**src/rtl/inst_mem_loader_pkg.sv**
```systemverilog
// Shared types and constants for the instruction-memory loader.
// The LOADER_CHECKSUM_EN macro is honoured by the loader top, not here.
package loader_pkg;

    localparam int          NUM_LANES         = 4;
    localparam int          LANE_W            = $clog2(NUM_LANES);
    localparam int unsigned DEFAULT_MAX_WORDS = 16384;

    typedef enum logic [2:0] {
        S_IDLE = 3'd0,
        S_LEN  = 3'd1,
        S_DATA = 3'd2,
        S_CSUM = 3'd3,
        S_DONE = 3'd4,
        S_ERR  = 3'd5
    } state_e;

endpackage

```
**src/rtl/inst_mem_loader_if.sv**
```systemverilog
// Host byte stream, instruction-memory write port and status flags.
// master = host/testbench side, slave = loader side.
interface inst_mem_loader_if;

    logic        start;
    logic [7:0]  in_data;
    logic        in_valid;
    logic        in_ready;
    logic        mem_we;
    logic [31:0] mem_addr;
    logic [31:0] mem_wdata;
    logic        busy;
    logic        done;
    logic        error;
    logic        cpu_hold;

    modport master (
        output start, in_data, in_valid,
        input  in_ready, mem_we, mem_addr, mem_wdata, busy, done, error, cpu_hold
    );

    modport slave (
        input  start, in_data, in_valid,
        output in_ready, mem_we, mem_addr, mem_wdata, busy, done, error, cpu_hold
    );

endinterface

```
**src/rtl/inst_mem_loader_byte_packer.sv**
```systemverilog
// Assembles NUM_LANES bytes little-endian into one word; o_word_valid pulses
// combinationally alongside the last byte so the caller can register the word.
module byte_packer
    import loader_pkg::*;
(
    input  logic        i_clk,
    input  logic        i_rst_n,
    input  logic        i_clr,
    input  logic        i_byte_valid,
    input  logic [7:0]  i_byte,
    output logic        o_word_valid,
    output logic [31:0] o_word
);

    logic [LANE_W-1:0]          r_lane;
    logic [8*(NUM_LANES-1)-1:0] r_buf;

    assign o_word_valid = i_byte_valid && (r_lane == LANE_W'(NUM_LANES - 1));
    assign o_word       = {i_byte, r_buf};

    always_ff @(posedge i_clk or negedge i_rst_n) begin
        if (!i_rst_n) begin
            r_lane <= '0;
            r_buf  <= '0;
        end else if (i_clr) begin
            r_lane <= '0;
            r_buf  <= '0;
        end else if (i_byte_valid) begin
            r_lane <= r_lane + LANE_W'(1);
            for (int k = 0; k < NUM_LANES - 1; k++)
                if (r_lane == LANE_W'(k)) r_buf[8*k +: 8] <= i_byte;
        end
    end

endmodule

```
**src/rtl/inst_mem_loader.sv**
```systemverilog
// Streams a length-prefixed image from a byte host into instruction memory.
// Define LOADER_CHECKSUM_EN to require a trailing mod-256 checksum byte.
module inst_mem_loader
    import loader_pkg::*;
#(
    parameter logic [31:0] BASE_ADDR = 32'h0000_0000,
    parameter int unsigned MAX_WORDS = DEFAULT_MAX_WORDS
) (
    input  logic              i_clk,
    input  logic              i_rst_n,
    inst_mem_loader_if.slave  bus
);

    state_e      r_state;
    logic [1:0]  r_len_cnt;
    logic [31:0] r_len;
    logic [31:0] r_word_idx;
    logic        r_mem_we;
    logic [31:0] r_mem_addr;
    logic [31:0] r_mem_wdata;
`ifdef LOADER_CHECKSUM_EN
    logic [7:0]  r_sum;
`endif

    logic        w_in_ready;
    logic        w_accept;
    logic        w_start_ok;
    logic        w_pk_valid;
    logic        w_word_valid;
    logic [31:0] w_word;
    logic [31:0] w_len_n;
    logic [31:0] w_addr;
    state_e      w_after_data;

    assign w_in_ready = (r_state == S_LEN) || (r_state == S_DATA) || (r_state == S_CSUM);
    assign w_accept   = bus.in_valid && w_in_ready;
    assign w_start_ok = bus.start &&
                        ((r_state == S_IDLE) || (r_state == S_DONE) || (r_state == S_ERR));
    assign w_pk_valid = w_accept && (r_state == S_DATA);
    assign w_len_n    = {bus.in_data, r_len[23:0]};
    assign w_addr     = (BASE_ADDR + (r_word_idx << 2)) & 32'hFFFF_FFFC;
`ifdef LOADER_CHECKSUM_EN
    assign w_after_data = S_CSUM;
`else
    assign w_after_data = S_DONE;
`endif

    byte_packer u_packer (
        .i_clk        (i_clk),
        .i_rst_n      (i_rst_n),
        .i_clr        (w_start_ok),
        .i_byte_valid (w_pk_valid),
        .i_byte       (bus.in_data),
        .o_word_valid (w_word_valid),
        .o_word       (w_word)
    );

    always_ff @(posedge i_clk or negedge i_rst_n) begin
        if (!i_rst_n) begin
            r_state     <= S_IDLE;
            r_len_cnt   <= '0;
            r_len       <= '0;
            r_word_idx  <= '0;
            r_mem_we    <= 1'b0;
            r_mem_addr  <= '0;
            r_mem_wdata <= '0;
`ifdef LOADER_CHECKSUM_EN
            r_sum       <= '0;
`endif
        end else begin
            r_mem_we <= 1'b0;
            case (r_state)
                S_IDLE, S_DONE, S_ERR: begin
                    if (w_start_ok) begin
                        r_state    <= S_LEN;
                        r_len_cnt  <= '0;
                        r_len      <= '0;
                        r_word_idx <= '0;
`ifdef LOADER_CHECKSUM_EN
                        r_sum      <= '0;
`endif
                    end
                end
                S_LEN: begin
                    if (w_accept) begin
                        r_len_cnt <= r_len_cnt + 2'd1;
                        for (int k = 0; k < NUM_LANES - 1; k++)
                            if (r_len_cnt == 2'(k)) r_len[8*k +: 8] <= bus.in_data;
                        if (r_len_cnt == 2'd3) begin
                            r_len <= w_len_n;
                            if (w_len_n > MAX_WORDS)   r_state <= S_ERR;
                            else if (w_len_n == '0)    r_state <= w_after_data;
                            else                       r_state <= S_DATA;
                        end
                    end
                end
                S_DATA: begin
`ifdef LOADER_CHECKSUM_EN
                    if (w_accept) r_sum <= r_sum + bus.in_data;
`endif
                    if (w_word_valid) begin
                        r_mem_we    <= 1'b1;
                        r_mem_addr  <= w_addr;
                        r_mem_wdata <= w_word;
                        r_word_idx  <= r_word_idx + 32'd1;
                        if (r_word_idx + 32'd1 == r_len) r_state <= w_after_data;
                    end
                end
`ifdef LOADER_CHECKSUM_EN
                S_CSUM: begin
                    // The trailing byte is the two's complement of the data sum.
                    if (w_accept)
                        r_state <= (8'(r_sum + bus.in_data) == 8'h00) ? S_DONE : S_ERR;
                end
`endif
                default: r_state <= S_IDLE;
            endcase
        end
    end

    assign bus.in_ready  = w_in_ready;
    assign bus.mem_we    = r_mem_we;
    assign bus.mem_addr  = r_mem_addr;
    assign bus.mem_wdata = r_mem_wdata;
    assign bus.busy      = w_in_ready;
    assign bus.done      = (r_state == S_DONE);
    assign bus.error     = (r_state == S_ERR);
    assign bus.cpu_hold  = (r_state != S_DONE);

endmodule

```
**src/flat_wrapper.sv**
```systemverilog
// flat-port wrapper written by rule: the top's interface ports become plain ports
module inst_mem_loader_flat import loader_pkg::*;
#(
    parameter logic [31:0] BASE_ADDR = 32'h0000_0000,
    parameter int unsigned MAX_WORDS = DEFAULT_MAX_WORDS
)
  (i_clk, i_rst_n, bus_start, bus_in_data, bus_in_valid, bus_in_ready, bus_mem_we, bus_mem_addr, bus_mem_wdata, bus_busy, bus_done, bus_error, bus_cpu_hold);
  inst_mem_loader_if bus_i ();
  input  logic i_clk;
  input  logic i_rst_n;
  input wire logic [$bits(bus_i.start)-1:0] bus_start;
  input wire logic [$bits(bus_i.in_data)-1:0] bus_in_data;
  input wire logic [$bits(bus_i.in_valid)-1:0] bus_in_valid;
  output wire logic [$bits(bus_i.in_ready)-1:0] bus_in_ready;
  output wire logic [$bits(bus_i.mem_we)-1:0] bus_mem_we;
  output wire logic [$bits(bus_i.mem_addr)-1:0] bus_mem_addr;
  output wire logic [$bits(bus_i.mem_wdata)-1:0] bus_mem_wdata;
  output wire logic [$bits(bus_i.busy)-1:0] bus_busy;
  output wire logic [$bits(bus_i.done)-1:0] bus_done;
  output wire logic [$bits(bus_i.error)-1:0] bus_error;
  output wire logic [$bits(bus_i.cpu_hold)-1:0] bus_cpu_hold;
  assign bus_i.start = bus_start;
  assign bus_i.in_data = bus_in_data;
  assign bus_i.in_valid = bus_in_valid;
  assign bus_in_ready = bus_i.in_ready;
  assign bus_mem_we = bus_i.mem_we;
  assign bus_mem_addr = bus_i.mem_addr;
  assign bus_mem_wdata = bus_i.mem_wdata;
  assign bus_busy = bus_i.busy;
  assign bus_done = bus_i.done;
  assign bus_error = bus_i.error;
  assign bus_cpu_hold = bus_i.cpu_hold;
  inst_mem_loader #(.BASE_ADDR(BASE_ADDR), .MAX_WORDS(MAX_WORDS)) u_core (.i_clk(i_clk), .i_rst_n(i_rst_n), .bus(bus_i));
endmodule
```
**config.mk**
```make
export PLATFORM = ihp-sg13g2
export DESIGN_NAME = inst_mem_loader_flat
export DESIGN_NICKNAME = d
export VERILOG_FILES = /design/src/rtl/inst_mem_loader_pkg.sv /design/src/rtl/inst_mem_loader_if.sv /design/src/rtl/inst_mem_loader_byte_packer.sv /design/src/rtl/inst_mem_loader.sv /design/src/flat_wrapper.sv
export SDC_FILE = /design/constraint.sdc
export NUM_CORES = 1
export LEC_CHECK = 0
export BUFFER_PORTS_ARGS = -buffer_cell sg13g2_buf_2
export CAP_MARGIN = 25
export CELL_PAD_IN_SITES_DETAIL_PLACEMENT = 1
export CELL_PAD_IN_SITES_GLOBAL_PLACEMENT = 1
export CORE_UTILIZATION = 32
export DETAILED_ROUTE_END_ITERATION = 10
export PLACE_DENSITY_LB_ADDON = 0.1
export SLEW_MARGIN = 20
export SYNTH_ARGS = -nofsm -noshare
export SYNTH_HDL_FRONTEND = slang
export SYNTH_SLANG_ARGS = --single-unit
```
**constraint.sdc**
```tcl
create_clock -name i_clk -period 2.4 [get_ports i_clk]
set_input_delay 0.36 -clock i_clk [delete_from_list [all_inputs] [get_ports i_clk]]
set_output_delay 0.36 -clock i_clk [all_outputs]
set_load 0.02 [all_outputs]
```
==> flow_summary_export.csv, run 1 <==
group,metric,value,unit
status,outcome,"finished, violations left",
status,violations,"fanout limit",
clock_tree,htreeDepth,5,
floorplanning,rows,56,
floorplanning,die-area,62210,µm²
clock_tree,post-cts-setup-buffers,0,
floorplanning,start_util,32.47,%
sta,finalSetupViolCount,0,
global_route,grt_max_degree,17,
cells_and_area,final_area,16880,µm²
sta,drv_fanout,1,
synth,yosysSeqAreaShare,52.61,%
synth,avgSynthCellArea,17.92,µm²
setup_path,critPathKind,"register to register",
clock_tree,tritoncts,"done",
sta,whs,241.9,ps
floorplanning,die_y,249.4,µm
sta,worst_pin_slew,519.5,ps
global_route,grt_pass1_vias,6852,
pwr,ir_drop,5511,µV
setup_path,worst-path-buf-inv,0,
cells_and_area,final_core_util,37.24,%
global_route,grt_usage,7.405,%
placement,place_congestion,0.5047,
sta,finalCriticalPeriod,2131,ps
setup_path,timing.critical_path.cells,"nand3_1 -> or4_1 -> or4_1 -> mux2_1 -> a221oi_1 -> nor4_1 -> a21oi_2 -> nand2b_1",
sta,hold_viol,0,
sta,rsz0062_at_grt,"false",
detailed_routing,vias,6395,
setup_path,crit_required,2650,ps
synth,syn_area,14710,µm²
sta,slew_viol_final,0,
synth,synthCells,821,
clock_tree,postCtsHoldBufs,0,
min_path,hp-class,"input port to register",
cells_and_area,layout_common_cells,"158 x dfrbpq_1, 90 x mux2_1, 82 x buf_2",
sta,fmax,0.4694,GHz
detailed_routing,wl_metal2,18120,µm
cells_and_area,num-nets-final,970,
setup_path,startpoint,"u_core.r_word_idx[2]",
synth,ys_ff_latch,158,
placement,hpwl,26070,µm
cells_and_area,nFillCells,3083,
setup_path,cp_slowest_stage_delay,390,ps
clock_tree,cts_root_buffer,"buf_8",
detailed_routing,wl_metal4,313,µm
setup_path,worstReg2RegStart,"u_core.r_word_idx[2]",
detailed_routing,ant_nets,0,
global_route,grt_pass1_wl,52340,µm
setup_path,crit_family,"simple AND/OR/NAND/NOR gates",
cells_and_area,drive_gt1_share,15.14,%
sta,slew-limit-headroom,79.28,%
clock_tree,cts_resized,0,
setup_path,cp_max_fo,7,
cells_and_area,area_growth,14.71,%
placement,placed_area,15360,µm²
clock_tree,cts.clk_slew.worst_paths,30,ps
setup_path,start_kind,"register",
min_path,hold_start,"bus_start",
detailed_routing,drt_iter0_drc,269,
sta,fin_crit_sh,88.77,%
sta,finClkSkew,7.074,ps
placement,io_buffers,79,
detailed_routing,metal3_length,15880,µm
setup_path,slowest_stage,"or4_1",
pwr,p_total,8160,µW
detailed_routing,routed_wl,34310,µm
cells_and_area,n_antenna_cell,0,
detailed_routing,dr.pass1.iters,4,
synth,yosysWarnings,1,
setup_path,critPathArrivalTime,2380,ps
global_route,antenna_found_initial,0,
floorplanning,well_tap_count,0,
floorplanning,core_area,45320,µm²
clock_tree,cts.path.max_buffers,3,
global_route,grt_overflow,0,
pwr,powerDensity,483.5,nW/µm²
setup_path,worstSetupEndpointType,"register",
detailed_routing,drc_errors,0,
setup_path,cpMostUsedCell,"or4_1",
clock_tree,cts_buffers,49,
floorplanning,io_pins,82,
setup_path,rrSetupSlack,270,ps
sta,fin_tns_setup,0,ps
detailed_routing,vias_per_cell,6.675,
detailed_routing,top_layer,"Metal4",
job,cap_violations,0,
detailed_routing,wl_per_cell,35.82,µm
pwr,p_leak,1.800,µW
cells_and_area,final_common_cell,"dfrbpq_1",
clock_tree,clock_sinks,158,
clock_tree,clk-insertion-delay-late,370,ps
synth,synth_cell_type_count,35,
floorplanning,die_w,249.4,µm
per-stage QoR:
stage / std cells / setup slack, ps
2_1_floorplan: 822 / 734.7
4_1_cts: 958 / 232.7
5_1_grt: 958 / 37.12
3_3_place_gp: 907 / 436.1
6_report: 958 / 269.5
3_5_place_dp: 907 / 299.0
flip-flops by register name, indices dropped and copies added, names as in the netlist:
name / count
u_core.r_state: 3
u_core.r_len: 32
u_core.r_word_idx: 32
u_core.bus.mem_addr: 30
u_core.bus.mem_wdata: 32
u_core.bus.mem_we: 1
u_core.u_packer.r_lane: 2
u_core.u_packer.r_buf: 24
u_core.r_len_cnt: 2
layer usage:
metal / GRT usage (%) / vias to the layer above
Metal5: 0 / -
Metal1: - / 3236
Metal2: 17.88 / 3091
Metal3: 12.26 / 68
Metal4: 0 / 0
cell usage after synthesis:
cell type	instances	area [µm²]
dfrbpq_1	158	7740
mux2_1	90	1633
o21ai_1	77	698.5
nand2_1	72	522.5
buf_1	55	399.2
a21oi_1	45	408.2
nor2_1	42	304.8
inv_1	32	174.2
and2_1	30	272.2
nand4_1	25	272.2
nand3_1	21	190.5
nor3_1	21	190.5
nand2b_1	19	172.4
xnor2_1	18	261.3
buf_2	15	136.1
nor4_1	14	152.4
a22oi_1	11	119.3
xor2_1	11	159.7
a21o_1	7	88.91
nand3b_1	7	88.91
nor2b_1	6	54.43
nor4_2	6	130.6
or2_1	6	54.43
a221oi_1	5	72.58
buf_8	5	117.9
and3_2	4	50.80
or4_1	4	58.06
and3_1	3	38.10
or3_1	3	38.10
and4_1	2	29.03
buf_4	2	29.03
nand2_2	2	21.77
a21oi_2	1	14.52
inv_4	1	10.89
tielo	1	7.258
final cells by class:
cell class | instances | area, µm² | area share [%]
inverters | 33 | 185.1 | 1.097
tie cells | 2 | 14.52 | 0.08600
repair buffers | 162 | 1325 | 7.848
clock buffers | 49 | 1504 | 8.912
flip-flops and latches | 158 | 7740 | 45.86
multi-input cells | 552 | 6098 | 36.13
clock inverters | 2 | 10.89 | 0.06450
worst min-delay path, delay by kind of cell:
kind	cells	cell delay (ps)
buffers and inverters	2	140
AO/OA/AOI/OAI	1	80
power breakdown:
part | internal [µW] | switching (µW)
Clock | 1980 | 902
Combinational | 493 | 553
Sequential | 3980 | 255
worst paths after layout:
path	cells after the start	end
min reg2reg	2	u_core.bus.mem_addr[19]
max	8	u_core.r_state[1]
min in group asynchronous	2	u_core.bus.mem_wdata[7]
max reg2reg	8	u_core.r_state[1]
max in group asynchronous	4	u_core.r_len[5]
min	3	u_core.r_state[0]
kinds of logic (layout without fill, tap and decap cells):
family	count (synthesis)	in the layout	synth area share [%]
XOR/XNOR	29	29	2.861
multiplexers	90	90	11.10
AO/OA/AOI/OAI	146	146	9.530
buffers and inverters	110	246	5.895
AND/OR/NAND/NOR	287	287	17.96
other	1	2	0.04933
flip-flops	158	158	52.61
Note: power is estimated with default switching activity, not from simulation.
==> run 2: changes to the inputs <==
--- a/config.mk
+++ b/config.mk
@@ -5,6 +5,7 @@
 export SDC_FILE = /design/constraint.sdc
 export NUM_CORES = 1
 export LEC_CHECK = 0
+export ABC_AREA = 1
 export BUFFER_PORTS_ARGS = -buffer_cell sg13g2_buf_2
 export CAP_MARGIN = 25
 export CELL_PAD_IN_SITES_DETAIL_PLACEMENT = 1
==> run 2 against run 1 <==
The run ends with fanout limit, setup timing unresolved; sequential power is 4% higher; die area decreased by 6.3%; total power grew 4.3%; utilization is 2.7 points higher; worst hold slack better by 32 ps; synthesized cell count rose by 5.5%; sequential share of layout area increased by 0.25 points; non-clock buffer count is 67 higher; global-route usage shrank 0.48 points; via count shrank 1.6%; critical path depth rose by 15; worst setup slack got worse by 350 ps.
==> flow_summary_export.csv, run 2 <==
group,metric,value,unit
cells_and_area,area_growth,23.24,%
min_path,hold_start,"bus_in_data[5]",
detailed_routing,drc_errors,0,
setup_path,cpMostUsedCell,"nor3_2",
setup_path,regToRegEndpoint,"u_core.r_state[1]",
pwr,seqPwrFrac,51.4,%
clock_tree,cts_buffers,49,
pwr,swShare,22.27,%
pwr,ir_drop,5273,µV
synth,synthCells,866,
pwr,clockPowerShare,34.0,%
synth,yosysSeqAreaShare,56.78,%
detailed_routing,dr.pass1.iters,4,
sta,fin_crit_sh,103.4,%
detailed_routing,ant_nets,0,
setup_path,worstReg2RegStart,"u_core.r_word_idx[1]",
clock_tree,postCtsHoldBufs,0,
setup_path,critPathKind,"register to register",
cells_and_area,drive_gt1_share,15.95,%
sta,worst_pin_slew,357.8,ps
sta,finClkSkew,15.16,ps
clock_tree,cts.clk_slew.worst_paths,30,ps
sta,slew-limit-headroom,85.73,%
synth,syn_area,13630,µm²
floorplanning,die_y,241.4,µm
synth,yosys-top-cells-count,"191 x nand2_1, 158 x dfrbpq_1, 106 x inv_1",
setup_path,start_kind,"register",
synth,synth_cell_type_count,23,
min_path,hp-class,"input port to register",
floorplanning,start_util,32.43,%
clock_tree,clock_sinks,158,
cells_and_area,num-nets-final,1127,
detailed_routing,vias,6290,
setup_path,cp_max_fo,5,
global_route,grt_max_degree,17,
cells_and_area,final_common_cell,"nand2_1",
global_route,grt_overflow,0,
pwr,internal_power,6617,µW
placement,hpwl,22530,µm
synth,synth_most_common_cell,"nand2_1",
cells_and_area,layout_common_cells,"185 x nand2_1, 155 x dfrbpq_1, 140 x buf_1",
min_path,min_path_cells,3,
min_path,hold_end,"u_core.bus.mem_wdata[29]",
synth,synth_top_area_share,56.78,%
detailed_routing,drt_iter0_drc,204,
sta,rsz0062_at_grt,"true",
floorplanning,rows,54,
global_route,grt_usage,6.929,%
placement,place_congestion,0.5162,
sta,hold_viol,0,
detailed_routing,routed_wl,29350,µm
floorplanning,die-area,58270,µm²
setup_path,rrSetupSlack,-80,ps
setup_path,startpoint,"u_core.r_word_idx[1]",
pwr,powerDensity,506.8,nW/µm²
global_route,grt_pass1_wl,46720,µm
pwr,pwr-share-comb,14.6,%
setup_path,timing.critical_path.cells,"nand2_2 -> nor3_2 -> nand4_1 -> buf_2 -> nor3_2 -> nand4_1 -> nor3_2 -> nand3_1 -> nor3_2 -> buf_1 -> nand4_1 -> buf_2 -> nor3_2 -> buf_8 -> nand3_1 -> nand3_1 -> nand3_1 -> nor3_2 -> nand2_2 -> nand2_2 -> nand2_2 -> nand2_1 -> nand2_1",
floorplanning,io_pins,82,
floorplanning,well_tap_count,0,
sta,slew_viol_final,0,
placement,io_buffers,79,
synth,yosysWarnings,1,
clock_tree,cts_root_buffer,"buf_8",
pwr,p_sw,1896,µW
sta,drv_fanout,1,
setup_path,worstSetupEndpointType,"register",
status,outcome,"finished, violations left",
pwr,p_leak,1.571,µW
global_route,grt_pass1_vias,7049,
synth,yosysTopAreaCell,"dfrbpq_1",
setup_path,slowest_stage,"dfrbpq_2",
synth,ys_ff_latch,158,
clock_tree,cts.path.max_buffers,3,
synth,synth_area_leaders,"dfrbpq_1 57%, nand2_1 10%, o21ai_1 5.8%",
clock_tree,tritoncts,"done",
job,cap_violations,0,
synth,synthFlopType,"dfrbpq_1",
synth,avgSynthCellArea,15.74,µm²
setup_path,reg2reg_depth,23,
sta,fin_tns_setup,-217.6,ps
sta,worst_slack,-81.62,ps
sta,fmax,0.4030,GHz
setup_path,critPathArrivalTime,2730,ps
sta,finalCriticalPeriod,2482,ps
clock_tree,htreeDepth,5,
sta,finalSetupViolCount,3,
clock_tree,clk-insertion-delay-late,380,ps
status,violations,"fanout limit, setup timing",
floorplanning,die_w,241.4,µm
cells_and_area,final_core_util,39.97,%
cells_and_area,n_antenna_cell,0,
pwr,p_total,8514,µW
setup_path,crit_required,2650,ps
floorplanning,core_area,42030,µm²
global_route,antenna_found_initial,0,
detailed_routing,wl_per_cell,26.30,µm
setup_path,cp_slowest_stage_delay,190,ps
detailed_routing,vias_per_cell,5.636,
run 2: kinds of logic (layout without fill, tap and decap cells):
group / after synthesis / count (layout) / share of synthesized area (%)
AOI/OAI and AO/OA: 146 / 146 / 9.756
xor gates and xnor gates: 14 / 14 / 1.491
buffers and inverters: 138 / 387 / 6.216
DFF: 158 / 158 / 56.78
muxes: 21 / 21 / 2.795
other: 1 / 2 / 0.05324
and+or+nand+nor: 388 / 388 / 22.91
run 2: routing by layer:
| layer | up-vias | wire, µm | track usage, % |
|---|---|---|---|
| Metal1 | 3412 | - | - |
| Metal2 | 2847 | 14850 | 15.69 |
| Metal3 | 26 | 14300 | 12.30 |
| Metal4 | 5 | 171 | 0 |
| Metal5 | - | 24 | 0 |
run 2: metrics by stage:
| stage | setup slack, ps | std cells | hold slack, ps | instance area, µm² |
|---|---|---|---|---|
| finish | -81.62 | 1116 | 274.1 | 16800 |
| global route | -381.0 | 1116 | 252.9 | 16800 |
| CTS | -191.5 | 1108 | 267.2 | 16700 |
| detailed placement | -215.4 | 1054 | 284.6 | 15130 |
| global placement | -129.9 | 1054 | 282.7 | 15130 |
| floorplan | 11.24 | 867 | 267.9 | 13640 |
run 2: final cells by class:
cell class	instances	area [µm²]
fillers	2978	25230
repair buffers	229	1854
multi-input cells	569	5084
tie cells	2	14.52
clock buffers	50	1511
clock inverters	2	10.89
inverters	106	578.8
flip-flops and latches	158	7746
run 2: timing repair:
item                       CTS  global route
setup buffers                2             8
setup endpoints to repair    3             9
pin swaps                    4             4
gates resized for setup      8             9
hold endpoints to repair     0             0
run 2: worst max-delay path: cells and delay by family, from the launching register on:
family                 cells  cell delay [ps]
and+or+nand+nor           19             1750
buffers and inverters      4              410
DFF                        1              190
run 2: worst max path at each step:
stage                     cells past startpoint  slack [ps]                end
after floorplan                              22          10  u_core.r_state[1]
after global placement                       22        -130  u_core.r_state[2]
after detailed placement                     21        -220  u_core.r_state[2]
after CTS                                    21        -190  u_core.r_state[1]
after global routing                         24        -380  u_core.r_state[2]
final                                        23         -80  u_core.r_state[1]
run 2: power groups by stage:
| stage | registers [µW] | clock network, µW | logic (µW) |
|---|---|---|---|
| 2_1_floorplan | 4380 | 0 | 844 |
| 3_5_place_dp | 4420 | 0 | 1250 |
| 3_3_place_gp | 4420 | 0 | 1240 |
| 6_report | 4380 | 2890 | 1240 |
| 4_1_cts | 4390 | 2940 | 1270 |
| 5_1_grt | 4430 | 3070 | 1430 |
==> run 3: changes to the inputs <==
--- a/config.mk
+++ b/config.mk
@@ -13,6 +13,7 @@
 export CORE_UTILIZATION = 32
 export DETAILED_ROUTE_END_ITERATION = 10
 export PLACE_DENSITY_LB_ADDON = 0.1
+export SETUP_SLACK_MARGIN = 0.1
 export SLEW_MARGIN = 20
 export SYNTH_ARGS = -nofsm -noshare
 export SYNTH_HDL_FRONTEND = slang
==> run 3 against run 2 <==
The flow still finishes with violations (fanout limit, setup timing); clock power hardly changed; worst hold slack better by 6.3 ps; global-route usage about the same; worst setup slack barely moved; total power about the same; wire length up 0.13%; critical endpoint unchanged; largest cell class unchanged.
==> flow_summary_export.csv, run 3 (same netlist as run 2, synthesis figures left out) <==
group,metric,value,unit
cells_and_area,nFillCells,2975,
placement,place_ws,-215.4,ps
clock_tree,cts_buffers,49,
sta,worst_pin_slew,356.6,ps
sta,finalSetupViolCount,3,
sta,slew-limit-headroom,85.78,%
floorplanning,well_tap_count,0,
global_route,grt_max_degree,17,
status,violations,"fanout limit, setup timing",
global_route,grt_pass1_vias,7040,
pwr,p_sw,1898,µW
global_route,grt_pass1_wl,46710,µm
floorplanning,rows,54,
cells_and_area,drive_gt1_share,16.65,%
placement,io_buffers,79,
setup_path,worstSetupEndpointType,"register",
detailed_routing,vias_per_cell,5.631,
placement,place_congestion,0.5162,
detailed_routing,ant_nets,0,
min_path,hp-class,"input port to register",
sta,slew_viol_final,0,
sta,fin_crit_sh,103.4,%
setup_path,reg2reg_depth,25,
pwr,clockPowerShare,34.0,%
pwr,p_leak,1.570,µW
floorplanning,die_y,241.4,µm
cells_and_area,final_common_cell,"nand2_1",
pwr,ir_drop,6261,µV
job,cap_violations,0,
clock_tree,htreeDepth,5,
setup_path,crit_required,2650,ps
sta,rsz0062_at_grt,"true",
global_route,grt_overflow,0,
setup_path,cp_max_fo,5,
status,outcome,"finished, violations left",
clock_tree,cts_root_buffer,"buf_8",
setup_path,cp_slowest_stage_delay,190,ps
global_route,antenna_found_initial,0,
cells_and_area,final_core_util,40.04,%
clock_tree,tritoncts,"done",
pwr,pwr-share-comb,14.6,%
min_path,min_path_cells,3,
floorplanning,die-area,58270,µm²
detailed_routing,wl_per_cell,26.31,µm
pwr,p_total,8516,µW
clock_tree,clock_sinks,158,
placement,placed_cells,1054,
sta,worst_slack,-81.24,ps
detailed_routing,drc_errors,0,
setup_path,critPathArrivalTime,2730,ps
placement,hpwl,22530,µm
detailed_routing,dr.pass1.iters,4,
detailed_routing,drt_iter0_drc,209,
clock_tree,cts.clk_slew.worst_paths,30,ps
pwr,seqPwrFrac,51.4,%
global_route,grt_usage,6.927,%
clock_tree,cts.path.max_buffers,3,
floorplanning,core_area,42030,µm²
sta,whs,280.5,ps
sta,drv_fanout,1,
detailed_routing,vias,6290,
sta,hold_viol,0,
pwr,swShare,22.29,%
cells_and_area,n_antenna_cell,0,
setup_path,start_kind,"register",
clock_tree,postCtsHoldBufs,0,
setup_path,critPathKind,"register to register",
detailed_routing,routed_wl,29390,µm
cells_and_area,num-nets-final,1128,
sta,finalCriticalPeriod,2481,ps
floorplanning,io_pins,82,
pwr,powerDensity,506.0,nW/µm²
cells_and_area,area_growth,23.47,%
cells_and_area,fin_cells,1117,
pwr,internal_power,6616,µW
floorplanning,start_util,32.43,%
clock_tree,clk-insertion-delay-late,380,ps
sta,finClkSkew,13.28,ps
cells_and_area,layout_common_cells,"180 x nand2_1, 155 x dfrbpq_1, 138 x buf_1",
setup_path,cpMostUsedCell,"nand2_2",
floorplanning,die_w,241.4,µm
setup_path,slowest_stage,"dfrbpq_2",
sta,fmax,0.4030,GHz
## run 3: changes by cell type in the layout (fill, tap and decap cells not counted), sizes merged
cell  delta
buf      +1
## run 3: worst paths after layout
kind                                              to                      from  slack, ps
min in group asynchronous  u_core.u_packer.r_lane[1]                   i_rst_n        410
hold / removal              u_core.bus.mem_wdata[29]            bus_in_data[5]        280
setup / recovery                   u_core.r_state[1]      u_core.r_word_idx[1]        -80
hold reg to reg             u_core.u_packer.r_buf[2]  u_core.u_packer.r_buf[2]        290
max in group asynchronous           u_core.r_len[10]                   i_rst_n       1430
setup reg to reg                   u_core.r_state[1]      u_core.r_word_idx[1]        -80
## run 3: routing by layer
layer / global-route usage (%) / routed length [µm] / part of all wire [%]
Metal2: 15.69 / 14910 / 51
Metal3: 12.29 / 14300 / 49
Metal4: 0 / 147 / 0.50
Metal5: 0 / 24 / 0.082
## run 3: area by class of cell
cell class	instances	area (µm²)	area share, %
repair buffers	230	1867	11.09
clock buffers	50	1511	8.980
multi-input cells	569	5102	30.31
inverters	106	578.8	3.439
tie cells	2	14.52	0.08624
clock inverters	2	10.89	0.06468
flip-flops and latches	158	7746	46.02
## run 3: power groups by stage
stage | clock, µW | sequential (µW) | combinational (µW)
floorplan | 0 | 4380 | 844
detailed placement | 0 | 4420 | 1250
global placement | 0 | 4420 | 1240
finish | 2890 | 4380 | 1240
global route | 3070 | 4430 | 1430
CTS | 2940 | 4390 | 1270
## run 3: what timing repair did
item / in CTS / in global routing
cloned: 0 / 0
endpoints found under the setup margin: 5 / 13
setup buffers: 2 / 9
resized for setup: 9 / 16
pin swaps: 5 / 4
## run 3: stage by stage
step	setup TNS, ps	cell area [µm²]
after floorplan	0	13640
after global placement	-363.5	15130
after detailed placement	-626.1	15130
after CTS	-552.5	16700
after global routing	-1138	16830
final	-215.2	16830
## run 3: worst max-delay path: cells and delay by family (launching register included)
family | cells | cell delay (ps)
flip-flops | 1 | 190
AND/OR/NAND/NOR | 21 | 1760
buffers and inverters | 4 | 410
